===== config.mk =====
export PLATFORM = asap7
export DESIGN_NAME = ctrl_seq_mc
export DESIGN_NICKNAME = d
export VERILOG_FILES = /design/src/rtl/ctrl_seq_mc.sv
export SDC_FILE = /design/constraint.sdc
export NUM_CORES = 1
export LEC_CHECK = 0
export BUFFER_PORTS_ARGS = -buffer_cell BUFx2_ASAP7_75t_R
export CAP_MARGIN = 20
export CORE_UTILIZATION = 45
export CORNER = WC
export CTS_CLUSTER_DIAMETER = 40
export DETAILED_ROUTE_END_ITERATION = 16
export HOLD_SLACK_MARGIN = 6.0
export PLACE_DENSITY = 0.7
export SYNTH_ARGS = -nofsm -noshare
export SYNTH_HDL_FRONTEND = slang
export SYNTH_SLANG_ARGS = --single-unit

===== constraint.sdc =====
# times in ps, capacitances in fF
create_clock -name clk -period 1650 [get_ports clk]
set_input_delay 82.5 -clock clk [delete_from_list [all_inputs] [get_ports clk]]
set_output_delay 82.5 -clock clk [all_outputs]
set_load 1 [all_outputs]

===== src/rtl/ctrl_seq_mc.sv =====
// ctrl_seq_mc: multi-channel polyphase sequencer for the sample rate converter.
// Runs the loaded program once per channel in round-robin order, producing
// circular data-buffer addresses, coefficient addresses, MAC strobes and
// register-file writes, with valid/ready handshakes on samples and results.
module ctrl_seq_mc #(
    parameter int NUM_CH             = 2,
    parameter int INSTR_DEPTH        = 16,
    parameter int DATA_ADDR_WIDTH    = 6,
    parameter int COEF_ADDR_WIDTH    = 6,
    parameter int LEN_WIDTH          = 5,
    parameter int REGFILE_ADDR_WIDTH = 3,
    localparam int CH_W        = (NUM_CH > 1) ? $clog2(NUM_CH) : 1,
    localparam int PC_W        = $clog2(INSTR_DEPTH),
    localparam int INSTR_WIDTH = 2 + LEN_WIDTH + DATA_ADDR_WIDTH + COEF_ADDR_WIDTH + REGFILE_ADDR_WIDTH
) (
    input  logic                            clk,
    input  logic                            rst,
    input  logic                            en,
    input  logic                            prog,
    input  logic                            prog_we,
    input  logic [PC_W-1:0]                 prog_addr,
    input  logic [INSTR_WIDTH-1:0]          prog_data,
    input  logic                            in_valid,
    output logic                            in_ready,
    output logic                            ram_wr,
    output logic                            mac_en,
    output logic                            mac_clr,
    output logic [CH_W+DATA_ADDR_WIDTH-1:0] data_addr,
    output logic [COEF_ADDR_WIDTH-1:0]      coef_addr,
    output logic                            rf_we,
    output logic [REGFILE_ADDR_WIDTH-1:0]   rf_addr,
    output logic                            out_valid,
    input  logic                            out_ready,
    output logic [CH_W-1:0]                 out_ch,
    output logic                            busy,
    output logic                            err
);

    // Instruction field positions, MSB->LSB: lstg, upse, len, doff, cptr, rd
    localparam int RD_LSB   = 0;
    localparam int CPTR_LSB = RD_LSB + REGFILE_ADDR_WIDTH;
    localparam int DOFF_LSB = CPTR_LSB + COEF_ADDR_WIDTH;
    localparam int LEN_LSB  = DOFF_LSB + DATA_ADDR_WIDTH;
    localparam int UPSE_BIT = LEN_LSB + LEN_WIDTH;
    localparam int LSTG_BIT = UPSE_BIT + 1;

    typedef enum logic [2:0] {
        S_IDLE    = 3'd0,
        S_FETCH   = 3'd1,
        S_DECODE  = 3'd2,
        S_WAIT_IN = 3'd3,
        S_MAC     = 3'd4,
        S_STORE   = 3'd5,
        S_OUT     = 3'd6
    } state_t;

    state_t                       state_r;
    state_t                       next_state_s;
    state_t                       eoi_state_s;
    logic [INSTR_WIDTH-1:0]       mem_r [INSTR_DEPTH];
    logic [INSTR_WIDTH-1:0]       instr_r;
    logic [PC_W-1:0]              pc_r;
    logic [CH_W-1:0]              ch_r;
    logic [LEN_WIDTH-1:0]         k_r;
    logic [DATA_ADDR_WIDTH-1:0]   wptr_r [NUM_CH];
    logic                         err_r;

    logic                         lstg_s;
    logic                         upse_s;
    logic [LEN_WIDTH-1:0]         len_s;
    logic [DATA_ADDR_WIDTH-1:0]   doff_s;
    logic [COEF_ADDR_WIDTH-1:0]   cptr_s;
    logic [REGFILE_ADDR_WIDTH-1:0] rd_s;
    logic                         abort_s;
    logic                         end_instr_s;
    logic                         last_pc_s;
    logic                         last_tap_s;
    logic [DATA_ADDR_WIDTH-1:0]   cur_wptr_s;
    logic [DATA_ADDR_WIDTH-1:0]   tap_off_s;
    logic [CH_W-1:0]              ch_next_s;

    assign lstg_s = instr_r[LSTG_BIT];
    assign upse_s = instr_r[UPSE_BIT];
    assign len_s  = instr_r[LEN_LSB +: LEN_WIDTH];
    assign doff_s = instr_r[DOFF_LSB +: DATA_ADDR_WIDTH];
    assign cptr_s = instr_r[CPTR_LSB +: COEF_ADDR_WIDTH];
    assign rd_s   = instr_r[RD_LSB +: REGFILE_ADDR_WIDTH];

    // prog outside IDLE aborts the run and takes priority over everything else
    assign abort_s    = prog && (state_r != S_IDLE);
    assign last_pc_s  = (pc_r == PC_W'(INSTR_DEPTH - 1));
    assign last_tap_s = (k_r == (len_s - LEN_WIDTH'(1)));
    assign cur_wptr_s = wptr_r[ch_r];
    // Newest sample sits at wptr-1; doff and the tap index walk back in time
    assign tap_off_s  = cur_wptr_s - DATA_ADDR_WIDTH'(1) - doff_s - DATA_ADDR_WIDTH'(k_r);
    assign ch_next_s  = (ch_r == CH_W'(NUM_CH - 1)) ? {CH_W{1'b0}} : (ch_r + CH_W'(1));
    // Running off the end of memory without lstg behaves like lstg (err is flagged)
    assign eoi_state_s = (lstg_s || last_pc_s) ? S_OUT : S_FETCH;
    assign busy = (state_r != S_IDLE);
    assign err  = err_r;

    // Instruction memory write port; contents deliberately survive reset
    always_ff @(posedge clk) begin
        if (rst && (state_r == S_IDLE) && prog && prog_we) begin
            mem_r[prog_addr] <= prog_data;
        end
    end

    // State register
    always_ff @(posedge clk) begin
        if (!rst) begin
            state_r <= S_IDLE;
        end else begin
            state_r <= next_state_s;
        end
    end

    // Next-state logic; en=0 freezes every running state except the OUT handshake
    always_comb begin
        next_state_s = state_r;
        end_instr_s  = 1'b0;
        if (abort_s) begin
            next_state_s = S_IDLE;
        end else begin
            case (state_r)
                S_IDLE: begin
                    if (en && !prog) next_state_s = S_FETCH;
                    else             next_state_s = S_IDLE;
                end
                S_FETCH: begin
                    if (en) next_state_s = S_DECODE;
                    else    next_state_s = S_FETCH;
                end
                S_DECODE: begin
                    if (!en) begin
                        next_state_s = S_DECODE;
                    end else if (len_s == LEN_WIDTH'(0)) begin
                        end_instr_s  = 1'b1;
                        next_state_s = eoi_state_s;
                    end else if (upse_s) begin
                        next_state_s = S_WAIT_IN;
                    end else begin
                        next_state_s = S_MAC;
                    end
                end
                S_WAIT_IN: begin
                    if (en && in_valid) next_state_s = S_MAC;
                    else                next_state_s = S_WAIT_IN;
                end
                S_MAC: begin
                    if (en && last_tap_s) next_state_s = S_STORE;
                    else                  next_state_s = S_MAC;
                end
                S_STORE: begin
                    if (en) begin
                        end_instr_s  = 1'b1;
                        next_state_s = eoi_state_s;
                    end else begin
                        next_state_s = S_STORE;
                    end
                end
                S_OUT: begin
                    // A presented result must complete its handshake even while stalled
                    if (out_ready) next_state_s = S_FETCH;
                    else           next_state_s = S_OUT;
                end
                default: next_state_s = S_IDLE;
            endcase
        end
    end

    // Sequencer datapath: pc, channel, tap counter, write pointers, sticky error
    always_ff @(posedge clk) begin
        if (!rst) begin
            pc_r    <= {PC_W{1'b0}};
            ch_r    <= {CH_W{1'b0}};
            k_r     <= {LEN_WIDTH{1'b0}};
            err_r   <= 1'b0;
            instr_r <= {INSTR_WIDTH{1'b0}};
            for (int i = 0; i < NUM_CH; i++) begin
                wptr_r[i] <= {DATA_ADDR_WIDTH{1'b0}};
            end
        end else if (abort_s) begin
            pc_r <= {PC_W{1'b0}};
            ch_r <= {CH_W{1'b0}};
            k_r  <= {LEN_WIDTH{1'b0}};
        end else begin
            if (state_r == S_FETCH) begin
                instr_r <= mem_r[pc_r];
            end
            if (state_r == S_DECODE) begin
                k_r <= {LEN_WIDTH{1'b0}};
            end
            if ((state_r == S_MAC) && en) begin
                k_r <= last_tap_s ? {LEN_WIDTH{1'b0}} : (k_r + LEN_WIDTH'(1));
            end
            if ((state_r == S_WAIT_IN) && en && in_valid) begin
                wptr_r[ch_r] <= cur_wptr_s + DATA_ADDR_WIDTH'(1);
            end
            if (end_instr_s && !lstg_s) begin
                if (last_pc_s) err_r <= 1'b1;
                else           pc_r  <= pc_r + PC_W'(1);
            end
            if ((state_r == S_OUT) && out_ready) begin
                pc_r <= {PC_W{1'b0}};
                ch_r <= ch_next_s;
            end
        end
    end

    // Output decode from state; strobes suppressed while stalled or aborting
    always_comb begin
        in_ready  = 1'b0;
        ram_wr    = 1'b0;
        mac_en    = 1'b0;
        mac_clr   = 1'b0;
        data_addr = {(CH_W + DATA_ADDR_WIDTH){1'b0}};
        coef_addr = {COEF_ADDR_WIDTH{1'b0}};
        rf_we     = 1'b0;
        rf_addr   = {REGFILE_ADDR_WIDTH{1'b0}};
        out_valid = 1'b0;
        out_ch    = {CH_W{1'b0}};
        case (state_r)
            S_WAIT_IN: begin
                if (en && !prog) begin
                    in_ready  = 1'b1;
                    ram_wr    = in_valid;
                    data_addr = {ch_r, cur_wptr_s};
                end else begin
                    in_ready = 1'b0;
                end
            end
            S_MAC: begin
                if (en && !prog) begin
                    mac_en    = 1'b1;
                    mac_clr   = (k_r == LEN_WIDTH'(0));
                    data_addr = {ch_r, tap_off_s};
                    coef_addr = cptr_s + COEF_ADDR_WIDTH'(k_r);
                end else begin
                    mac_en = 1'b0;
                end
            end
            S_STORE: begin
                if (en && !prog) begin
                    rf_we   = 1'b1;
                    rf_addr = rd_s;
                end else begin
                    rf_we = 1'b0;
                end
            end
            S_OUT: begin
                if (!prog) begin
                    out_valid = 1'b1;
                    out_ch    = ch_r;
                end else begin
                    out_valid = 1'b0;
                end
            end
            default: begin
                in_ready = 1'b0;
            end
        endcase
    end

endmodule


==> reports/metrics.sh, run 1 <==
RUN_STATUS='finished, final reports clean'
SORT_OF_ELEMENT_AT_THE_END_OF_THE_CRITICAL_PATH='primary output'
NUMPORTBUFFERS=57
FF2FF_PATH_DEPTH=8
REPORT.FINAL.HOLD_VIOL_COUNT=0
SYNTH_COMPOUND_AREA_SHARE_PCT=21.4
DIE_AREA_SQ_UM=747
TOTAL_ROUTING_USAGE_REPORTED_BY_GLOBAL_ROUTING_PCT=9.39
TIMING_WORST_SLEW_PIN_VALUE_PS=275
SYNTHMOSTINSTANTIATEDCELL='DFFHQNx1'
POST_SYNTH_INSTANCE_AREA_SQ_UM=289
GRT_MAX_DEGREE=97
FINALWORSTSETUPSLACK_PS=719
YOSYSTOPAREACELL='DFFHQNx1'
WORSTREG2REGSTART='pc_r[0]'
SETUP_REPAIR_AFTER_GLOBAL_ROUTING_MISSED_ITS_MARGIN='false'
GRT_PASS1_VIAS=16900
ROUTABILITYCONGESTION=0.552
POST_ROUTE_CELLS_DRIVE_ABOVE_1_SHARE_PCT=25.9
M2WIRELENGTH_MICRONS=2530
CLOCK_LATENCY_PS=146
TIMING.CRITICAL_PATH.FANOUT_MAX=9
FIRST_PASS_GRT_WIRE_LENGTH_MICRONS=9050
AREA_FRACTION_IN_AND_OR_NAND_AND_NOR_CELLS_AFTER_SYNTHESIS_PCT=26.4
FILL_CELLS=3065
M3_WIRELENGTH_MICRONS=2710
GRT_OVERFLOW=0
SYNTH_WARNINGS=1
COMBINATIONAL_FAMILY_WITH_THE_MOST_AREA_AFTER_SYNTHESIS='simple AND/OR/NAND/NOR gates'
STATIC-LEAKAGE-POWER_nW=3600
POST_SYNTH_FA_HA_MAJ_AREA_FRACTION_PCT=0.605
REPORT.FINAL.SLEW_VIOL_COUNT=0
EFFECTIVE_UTILIZATION_AT_FLOORPLAN_PCT=45.5
MAX_CAP_VIOLATION_COUNT=0
DRTANTENNAVIOLNETS=0
DETAILED_PLACE_HPWL_MICRONS=3540
SYN_AREA_PER_CELL_SQ_UM=0.124
TRITONCTS_CLOCK_TREE='done'
IO_PINS=58
ROUTE.DETAILED.WL_PER_INST_MICRONS=2.36
CTS_NUM_SINKS=401
TOTAL_NUMBER_OF_VIAS=18900
YS_FF_LATCH=401
CLOCK_SKEW_PS=21.8
SYNTH_FF_TYPE='DFFHQNx1'
CTS.HOLD.BUFFERS_ADDED=17
CP_DATA_REQUIRED_TIME_PS=1568
CTS-RESIZED-GATES=0
REG2REG_TO='instr_r[10]'
SETUP_TOTAL_NEGATIVE_SLACK_PS=0
POWER.TOTAL_mW=0.619
LAYOUT_MIN_CYCLE_TIME_PS=931
DETAIL_ROUTE.VIAS_PER_CELL=7.54
CLOCK-ROOT-BUFFER='BUFx8'
MAX_FREQ_MHz=1070
NUM_ROWS=93
DRC=0
SYNTH_INSTANCES=2329
FIN_CRIT_SH_PCT=56.4
START_KIND='flop'
TOTAL_LENGTH_OF_ROUTED_WIRES_MICRONS=5920
CORE_AREA_SQ_UM=635
ROUTED-WL-M4_MICRONS=597
P_PER_AREA_nW_PER_UM2=2080
N_ANTENNA_CELL=0
CTS_MAX_LEVEL=1
TRITONCTS.NUM_BUFFERS=24
POSTCTSSETUPREPAIRBUFS=0
FLOORPLAN.DIE.HEIGHT_MICRONS=27.3
FINISH.NET_COUNT=2299
SYNTHXORXNORAREAFRAC_PCT=1.61
DRT_PASS1_ITERATIONS=4
YS_TYPES=35
DP_WORST_SETUP_SLACK_PS=874
SYNTH_SEQ_AREA_SHARE_PCT=40.5
TIMING.REG2REG.SETUP_SLACK_PS=854
SYNTHESIS.NETS=2368
DRT_FIRST_ITER_VIOLATIONS=534
POSTSYNTH.ASYNCRESETSHARE_PCT=0
SYNTHTOLAYOUTAREAGROWTH_PCT=2.88
SETUP_VIOL=0
TIMING.HOLD.WORST.CLASS='in2reg'
MAX_SLEW_MARGIN_PCT=14.1
PATH_CLASS='reg2out'
WORST_IR_DROP_VDD_mV=1.01
ARRIVAL_PS=848
YS_TOP_CELLS_BY_AREA='DFFHQNx1 (40%), NAND2x1 (9.1%), NOR2x1 (8.5%)'
CTS.REPORTEDPATHS.CLKPINSLEW_PS=26
DIE_WIDTH_MICRONS=27.3
NETLIST_TOP_CELLS_COUNT='DFFHQNx1 (401), NAND2x1 (300), NOR2x1 (281), INVx1 (227), AO21x1 (218)'
SYNTH_TOP_AREA_SHARE_PCT=40.5
CRITICAL_PATH.ENDPOINT='data_addr[5]'
CTS_MAX_PATH_BUFFERS=3
## flip-flops by register name, summed over array words and instances, names as in the netlist, named ones only
signal and count:
wptr_r 12, pc_r 4, instr_r 22, err 1, state_r 3, k_r 5
mem_r 352, ch_r 1
## through the flow
| step | cells | area (sq um) | utilization (%) | hold slack (ps) |
|---|---|---|---|---|
| floorplan | 2329 | 289 | - | 94.2 |
| global placement | 2448 | 285 | 44.8 | 97.9 |
| detailed placement | 2448 | 285 | 44.8 | 96.7 |
| CTS | 2509 | 297 | 46.8 | 6.02 |
| global route | 2511 | 297 | 46.8 | 8.38 |
| finish | 2511 | 297 | 46.8 | 12.8 |
## logic make-up after synthesis
family / Yosys count
adders and majority gates: 10
buffers and inverters: 421
DFF: 401
xor gates and xnor gates: 29
and+or+nand+nor: 864
AOI/OAI and AO/OA: 604
## worst max-delay path, cell delays in order, from the launching register on
cell and delay [ps]:
DFFHQNx1 113, INVx1 67, AO21x1 54, INVx1 35, FAx1 157, OR2x2 68, MAJx2 47, OA211x2 55
AO21x1 33, AO221x1 46, BUFx2 32
## placed cells by master (no fill, tap or decap), types with 4 or more instances in the layout
| master | synthesis | layout |
|---|---|---|
| DFFHQNx1 | 401 | 398 |
| FAx1 | 6 | 6 |
| OA21x2 | 105 | 105 |
| AND3x1 | 101 | 101 |
| BUFx2 | 138 | 91 |
| OAI21x1 | 7 | 7 |
| OA211x2 | 178 | 178 |
| AO21x1 | 218 | 218 |
| XNOR2x2 | 20 | 20 |
| AOI21x1 | 9 | 9 |
| BUFx3 | 36 | 7 |
| NOR2x1 | 281 | 281 |
| MAJx2 | 4 | 4 |
| AO21x2 | 75 | 75 |
| AO32x1 | 4 | 4 |
| AND2x4 | 6 | 6 |
| INVx3 | 0 | 7 |
| AND3x2 | 4 | 4 |
| BUFx24 | 0 | 4 |
| INVx1 | 227 | 224 |
| OR2x2 | 7 | 7 |
| AND2x2 | 28 | 28 |
| OR3x1 | 127 | 127 |
| XOR2x2 | 9 | 9 |
| BUFx16f | 0 | 21 |
| NAND2x1 | 300 | 300 |
## power breakdown
part / switching (mW) / internal, mW / total (mW)
Combinational: 0.0410 / 0.0689 / 0.112
Clock: 0.0840 / 0.101 / 0.185
Sequential: 0.0297 / 0.291 / 0.322
Total: 0.155 / 0.461 / 0.619
## layout make-up
type                       instances  area, sq um  area share [%]
clock buffer                      34         9.58            3.22
timing repair buffer              99         7.52            2.53
sequential                       401          117            39.4
clock inverter                    10         1.82           0.613
inverter                         227         9.99            3.36
multi-input combinational       1507          145            48.6
tap                              233         6.79            2.29
## metal layers
metal	part of all wire, %	global-route usage (%)	vias up
M7	0	0	-
M6	0	0	0
M5	1.3	0.999	0
M4	10	2.22	51
M3	46	18.0	965
M2	43	24.6	10400
M1	-	-	7492
## how the worst min path moves through the flow
stage / from / depth (start not counted) / end
after floorplan: instr_r[20] / 2 / instr_r[20]
after global placement: instr_r[20] / 2 / instr_r[20]
after detailed placement: instr_r[20] / 2 / instr_r[20]
after CTS: prog_data[12] / 2 / mem_r[8][12]
after global routing: prog_data[5] / 2 / mem_r[8][5]
final: prog_data[5] / 2 / mem_r[1][5]
Note: power is estimated with default switching activity, not from simulation.
==> run 2: changes to the inputs <==
PLACE_DENSITY = 0.72   (was 0.7)
clock period = 840 ps   (was 1650 ps; I/O delays follow)
==> run 2 against run 1 <==
  * Sequential power rose by 96%
  * Cell count increased by 1.8%
  * Routed wire length decreased by 1.9%
  * Die area stayed put
  * Critical path type unchanged
  * Highest routed layer unchanged
==> reports/metrics.sh, run 2 (synthesized netlist as in run 1, its figures left out) <==
RUN_STATUS='finished, final reports clean'
STATIC-LEAKAGE-POWER_nW=3650  # +1.6%
DIE_AREA_SQ_UM=747  # unchanged
CORE_AREA_SQ_UM=635  # unchanged
LAYOUT_MIN_CYCLE_TIME_PS=798
ROUTABILITYCONGESTION=0.570  # +3.4%
TRITONCTS.NUM_BUFFERS=23  # -4.2%
CTS_MAX_PATH_BUFFERS=3  # unchanged
M3_WIRELENGTH_MICRONS=2710  # +0.11%
NUM_ROWS=93  # unchanged
DRT_PASS1_ITERATIONS=5  # +1
TIMING.CRITICAL_PATH.FANOUT_MAX=9  # unchanged
LAYOUT_COMMON_CELLS='DFFHQNx1 (398), NAND2x1 (300), NOR2x1 (281)'
SYNTHTOLAYOUTAREAGROWTH_PCT=3.65
FIRST_PASS_GRT_WIRE_LENGTH_MICRONS=8920  # -1.4%
MAX_SLEW_MARGIN_PCT=21.5  # +7.5 points
MAX_CAP_VIOLATION_COUNT=0  # unchanged
TIMING.HOLD.WORST.CLASS='in2reg'
CTS_MAX_LEVEL=1  # unchanged
CRIT_PATH_TOP_DELAY_CELL='FAx1'
IO_PINS=58  # unchanged
WORST_IR_DROP_VDD_mV=1.78  # +77%
ROUTE.DETAILED.WL_PER_INST_MICRONS=2.27  # -3.7%
SETUP_VIOL=0  # unchanged
SORT_OF_ELEMENT_AT_THE_END_OF_THE_CRITICAL_PATH='primary output'
DRC=0  # unchanged
EFFECTIVE_UTILIZATION_AT_FLOORPLAN_PCT=45.5  # unchanged
MULTI_INPUT_AREA_SQ_UM=145  # unchanged
REPORT.FINAL.HOLD_VIOL_COUNT=0  # unchanged
LAYOUT.CELLS.MOST_COMMON='DFFHQNx1'
TOP_REGISTERS='mem_r x352, instr_r x22, wptr_r x12'
DRT_FIRST_ITER_VIOLATIONS=459  # -14%
CP_DATA_REQUIRED_TIME_PS=798  # -769 ps
GRT_MAX_DEGREE=103  # +6.2%
SETUP_REPAIR_AFTER_GLOBAL_ROUTING_MISSED_ITS_MARGIN='false'
TOTAL_LENGTH_OF_ROUTED_WIRES_MICRONS=5800  # -1.9%
HOLD_WS_PS=14.2  # +1.35 ps
GRT_OVERFLOW=0  # unchanged
TIMING_WORST_SLEW_PIN_VALUE_PS=251  # -23.9 ps
CLOCK-ROOT-BUFFER='BUFx8'
TRITONCTS_CLOCK_TREE='done'
TOTAL_NUMBER_OF_VIAS=19100  # +0.98%
FIN_CRIT_SH_PCT=95.0
MAX_FLOP_REGISTER='mem_r'
FINISH.NET_COUNT=2348  # +2.1%
REPORT.FINAL.SLEW_VIOL_COUNT=0  # unchanged
WORST_PATH_MOST_REPEATED_CELL='FAx1'
MAX_FREQ_MHz=1250
PATH_CLASS='reg2out'
M2WIRELENGTH_MICRONS=2340  # -7.5%
ROUTED-WL-M4_MICRONS=664  # +11%
DIE_WIDTH_MICRONS=27.3  # unchanged
SETUP_TOTAL_NEGATIVE_SLACK_PS=0  # unchanged
POST_ROUTE_CELLS_DRIVE_ABOVE_1_SHARE_PCT=27.4  # +1.5 points
CLOCK_SKEW_PS=15.1  # -6.73 ps
DETAIL_ROUTE.VIAS_PER_CELL=7.47  # -0.83%
LARGEST_REGISTER_FFS=352  # unchanged
FLOORPLAN.DIE.HEIGHT_MICRONS=27.3  # unchanged
CRITPATHMAXSTAGEDELAY_PS=124  # -33 ps
DETAILED_PLACE_HPWL_MICRONS=3440  # -3.0%
CLOCK_LATENCY_PS=136  # -9 ps
START_KIND='flop'
NUMPORTBUFFERS=57  # unchanged
P_PER_AREA_nW_PER_UM2=3940  # +89%
CTS.REPORTEDPATHS.CLKPINSLEW_PS=23  # -3 ps
ARRIVAL_PS=756  # -92 ps
GRT_PASS1_VIAS=17000  # +0.94%
DRTANTENNAVIOLNETS=0  # unchanged
FF_LATCH_AREA_SQ_UM=117  # unchanged
WORSTPATHCELLLIST='INVx2, AO21x1, INVx1, FAx1, AND2x2, AO31x2, FAx1, XNOR2x2, OAI22x1, BUFx2'
TOTAL_ROUTING_USAGE_REPORTED_BY_GLOBAL_ROUTING_PCT=9.20  # -0.19 points
CTS_NUM_SINKS=401  # unchanged
FILL_CELLS=3038  # -0.88%
N_ANTENNA_CELL=0  # unchanged
## run 2: cell count changes in the layout (fill, tap and decap cells not counted), moves of 2 or more
| cell | delta |
|---|---|
| BUFx24 | -3 |
| BUFx10 | +5 |
| BUFx5 | +2 |
| BUFx6f | +5 |
| BUFx3 | +7 |
| BUFx2 | +36 |
| INVx3 | -2 |
## run 2: metrics by stage
stage | area (sq um) | power [mW] | instances | util, % | worst slack (ps)
detailed placement | 286 | 0.859 | 2460 | 45.1 | 112
global route | 300 | 1.21 | 2557 | 47.2 | 14.0
finish | 300 | 1.18 | 2557 | 47.2 | 42.1
floorplan | 289 | 0.840 | 2329 | - | 188
CTS | 299 | 1.18 | 2556 | 47.2 | 3.62
global placement | 286 | 0.855 | 2460 | 45.1 | 120
## run 2: routing by layer
layer / part of all wire (%) / GRT usage (%)
M7: 0 / 0
M6: 0 / 0
M5: 1.4 / 1.04
M4: 11 / 2.42
M3: 47 / 18.1
M2: 40 / 23.2
## run 2: layout make-up
cell class                 count  area share [%]
clock buffer                  34            2.95
tap                          233            2.27
multi-input combinational   1507            48.3
clock inverter                 6           0.185
inverter                     227            3.34
sequential                   401            39.1
timing repair buffer         149            3.91
## run 2: where the power goes
part | internal, mW | total, mW | switching [mW] | leakage, nW
combinational | 0.137 | 0.220 | 0.0804 | 2160
clock | 0.176 | 0.330 | 0.154 | 198
sequential | 0.572 | 0.631 | 0.0572 | 1290
total | 0.885 | 1.18 | 0.292 | 3650
## run 2: critical path, delay by kind of cell (launching register included)
family                   cells  cell delay [ps]
AND/OR/NAND/NOR              1               57
AO/OA/AOI/OAI                3              103
adder cells (fa/ha/maj)      2              164
flip-flops                   1              113
XOR/XNOR                     1               69
buffers and inverters        3              114
## run 2: worst paths after layout
path	start	endpoint	slack, ps	cells after the start
worst min-delay path	en	state_r[2]	14	4
worst max-delay path	flop	data_addr[4]	42	10
worst max register to register	state_r[2]	mem_r[11][7]	197	7
worst min register to register	instr_r[20]	instr_r[20]	96	2
## run 2: repair_timing
action                                 in CTS  in global routing
pin swaps                                   1                  1
endpoints found under the hold margin     360                  0
hold buffers                               54                  0
setup buffers                               2                  1
resized for setup                           0                  1
setup endpoints to repair                   2                  3
==> run 3: changes to the inputs <==
CORE_UTILIZATION = 50   (was 45)
CTS_CLUSTER_SIZE = 40   (was default)
PLACE_DENSITY = 0.78   (was 0.72)
==> run 3 against run 2 <==
  * Die area decreased by 9.3%
  * Clock-buffer cell count decreased by 13
  * Via count increased by 0.30%
  * Routed wire length decreased by 1.7%
  * Maximum frequency decreased by 0.10%
  * Critical endpoint is now data_addr[5]
==> reports/metrics.sh, run 3 (synthesized netlist as in run 1, its figures left out) <==
TOP_LAYER_USED='M5'
FLOORPLAN.DIE.HEIGHT_MICRONS=26.0  # -4.8%
TIMING.CRITICAL_PATH.FANOUT_MAX=9  # unchanged
HOLD_WS_PS=7.37  # -6.79 ps
LAYOUT_COMMON_CELLS='DFFHQNx1 (398), NAND2x1 (300), NOR2x1 (281)'
MAX_SLEW_MARGIN_PCT=16.9  # -4.7 points
FIN_CRIT_SH_PCT=95.1  # +0.097 points
CTS_MAX_LEVEL=1  # unchanged
DIE_WIDTH_MICRONS=26.0  # -4.8%
PATH_CLASS='reg2out'
REPORT.FINAL.HOLD_VIOL_COUNT=0  # unchanged
LARGEST_REGISTER_FFS=352  # unchanged
SETUP_VIOL=0  # unchanged
M2WIRELENGTH_MICRONS=2290  # -2.3%
POST_ROUTE_CELLS_DRIVE_ABOVE_1_SHARE_PCT=26.4  # -0.92 points
ROUTABILITYCONGESTION=0.568  # -0.42%
CLOCK_SKEW_PS=16.3  # +1.22 ps
TOTAL_LENGTH_OF_ROUTED_WIRES_MICRONS=5710  # -1.7%
MAX_FLOP_REGISTER='mem_r'
CTS.REPORTEDPATHS.CLKPINSLEW_PS=39  # +16 ps
TIMING_WORST_SLEW_PIN_VALUE_PS=266  # +14.9 ps
NUM_ROWS=88  # -5.4%
ROUTE.DETAILED.WL_PER_INST_MICRONS=2.31  # +1.7%
CORE_AREA_SQ_UM=570  # -10%
DP_WORST_SETUP_SLACK_PS=116  # +4.02 ps
N_ANTENNA_CELL=0  # unchanged
TRITONCTS.NUM_BUFFERS=14  # -39%
TRITONCTS_CLOCK_TREE='done'
DRT_PASS1_ITERATIONS=4  # -1
SORT_OF_ELEMENT_AT_THE_END_OF_THE_CRITICAL_PATH='primary output'
DRC=0  # unchanged
ROUTED-WL-M4_MICRONS=623  # -6.2%
ARRIVAL_PS=757  # about the same
GRT_PASS1_VIAS=17000  # -0.25%
CP_DATA_REQUIRED_TIME_PS=798  # about the same
MAX_CAP_VIOLATION_COUNT=0  # unchanged
IO_PINS=58  # unchanged
TOTAL_ROUTING_USAGE_REPORTED_BY_GLOBAL_ROUTING_PCT=9.88  # +0.68 points
FINISH.NET_COUNT=2328  # -0.85%
WORST_IR_DROP_VDD_mV=1.76  # -0.77%
LAYOUT_MIN_CYCLE_TIME_PS=799  # +0.814 ps
FINALWORSTSETUPSLACK_PS=41.2  # -0.813 ps
POWER.TOTAL_mW=1.08  # -8.5%
DETAILED_PLACE_HPWL_MICRONS=3400  # -1.1%
TIMING.HOLD.WORST.CLASS='in2reg'
GRT_OVERFLOW=0  # unchanged
SETUP_REPAIR_AFTER_GLOBAL_ROUTING_MISSED_ITS_MARGIN='false'
DETAIL_ROUTE.VIAS_PER_CELL=7.76  # +3.8%
MAX_FREQ_MHz=1250  # -0.10%
DRTANTENNAVIOLNETS=0  # unchanged
SETUP_TOTAL_NEGATIVE_SLACK_PS=0  # unchanged
STATIC-LEAKAGE-POWER_nW=3550  # -2.8%
FILL_CELLS=2734  # -10%
FF_LATCH_AREA_SQ_UM=117  # unchanged
P_PER_AREA_nW_PER_UM2=3690  # -6.4%
FIRST_PASS_GRT_WIRE_LENGTH_MICRONS=8790  # -1.4%
LAYOUT.CELLS.MOST_COMMON='DFFHQNx1'
START_KIND='flop'
FINISH.UTILIZATION_PCT=51.4  # +4.2 points
DRT_FIRST_ITER_VIOLATIONS=432  # -5.9%
M3_WIRELENGTH_MICRONS=2710  # about the same
DIE_AREA_SQ_UM=678  # -9.3%
WORSTREG2REGSTART='state_r[2]'
TOP_REGISTERS='mem_r x352, instr_r x22, wptr_r x12'
CTS_NUM_SINKS=401  # unchanged
CLOCK_LATENCY_PS=124  # -13 ps
NUMPORTBUFFERS=57  # unchanged
MULTI_INPUT_AREA_SQ_UM=145  # unchanged
EFFECTIVE_UTILIZATION_AT_FLOORPLAN_PCT=50.7  # +5.2 points
MIN-DELAY-START='prog_data[19]'
TOTAL_NUMBER_OF_VIAS=19200  # +0.30%
CLOCK-ROOT-BUFFER='BUFx8'
SYNTHTOLAYOUTAREAGROWTH_PCT=1.40
GRT_MAX_DEGREE=85  # -17%
CTS_MAX_PATH_BUFFERS=3  # unchanged
RUN_STATUS='finished, final reports clean'
REPORT.FINAL.SLEW_VIOL_COUNT=0  # unchanged
==> run 3: report_power, final <==
part | internal (mW) | total, mW | leakage (nW) | switching, mW
logic | 0.137 | 0.219 | 2150 | 0.0803
registers | 0.569 | 0.628 | 1290 | 0.0574
clock network | 0.0947 | 0.233 | 108 | 0.138
total | 0.801 | 1.08 | 3550 | 0.276
==> run 3: repair_timing <==
action	in CTS	in global routing
setup endpoints to repair	1	3
setup buffers	2	1
hold buffers	42	2
pin swaps	1	1
endpoints found under the hold margin	356	14
resized for setup	0	1
==> run 3: area by class of cell <==
| cell class | instances | area share (%) |
|---|---|---|
| Inverter | 227 | 3.41 |
| Clock buffer | 21 | 1.64 |
| Sequential cell | 401 | 39.9 |
| Timing Repair Buffer | 138 | 3.73 |
| Tap cell | 176 | 1.75 |
| Multi-Input combinational cell | 1507 | 49.3 |
| Clock inverter | 1 | 0.189 |
==> run 3: path summary, 6_finish.rpt <==
path	end	slack, ps	cells after the start
max	data_addr[5]	41	11
min	mem_r[15][19]	7	3
max reg2reg	mem_r[10][3]	200	7
min reg2reg	instr_r[20]	97	2
==> run 3: critical path: stages, from the launching register on <==
cell,delay (ps)
DFFHQNx1,116
INVx2,49
AO21x1,46
INVx1,34
FAx1,96
BUFx3,43
OR2x2,36
MAJx2,46
OA211x2,55
AO21x1,34
AO221x1,45
BUFx2,31
==> run 3: layer usage <==
metal,global-route usage [%],vias to the layer above
M1,-,7540
M2,25.0,10400
M3,20.0,1126
M4,1.79,72
M5,1.18,0
M6,0,0
M7,0,-
==> run 3: per-stage QoR <==
| step | instances | cell area (sq um) |
|---|---|---|
| after detailed placement | 2402 | 284 |
| after global routing | 2471 | 293 |
| final | 2471 | 293 |
| after global placement | 2402 | 284 |
| after CTS | 2468 | 293 |
| after floorplan | 2329 | 289 |
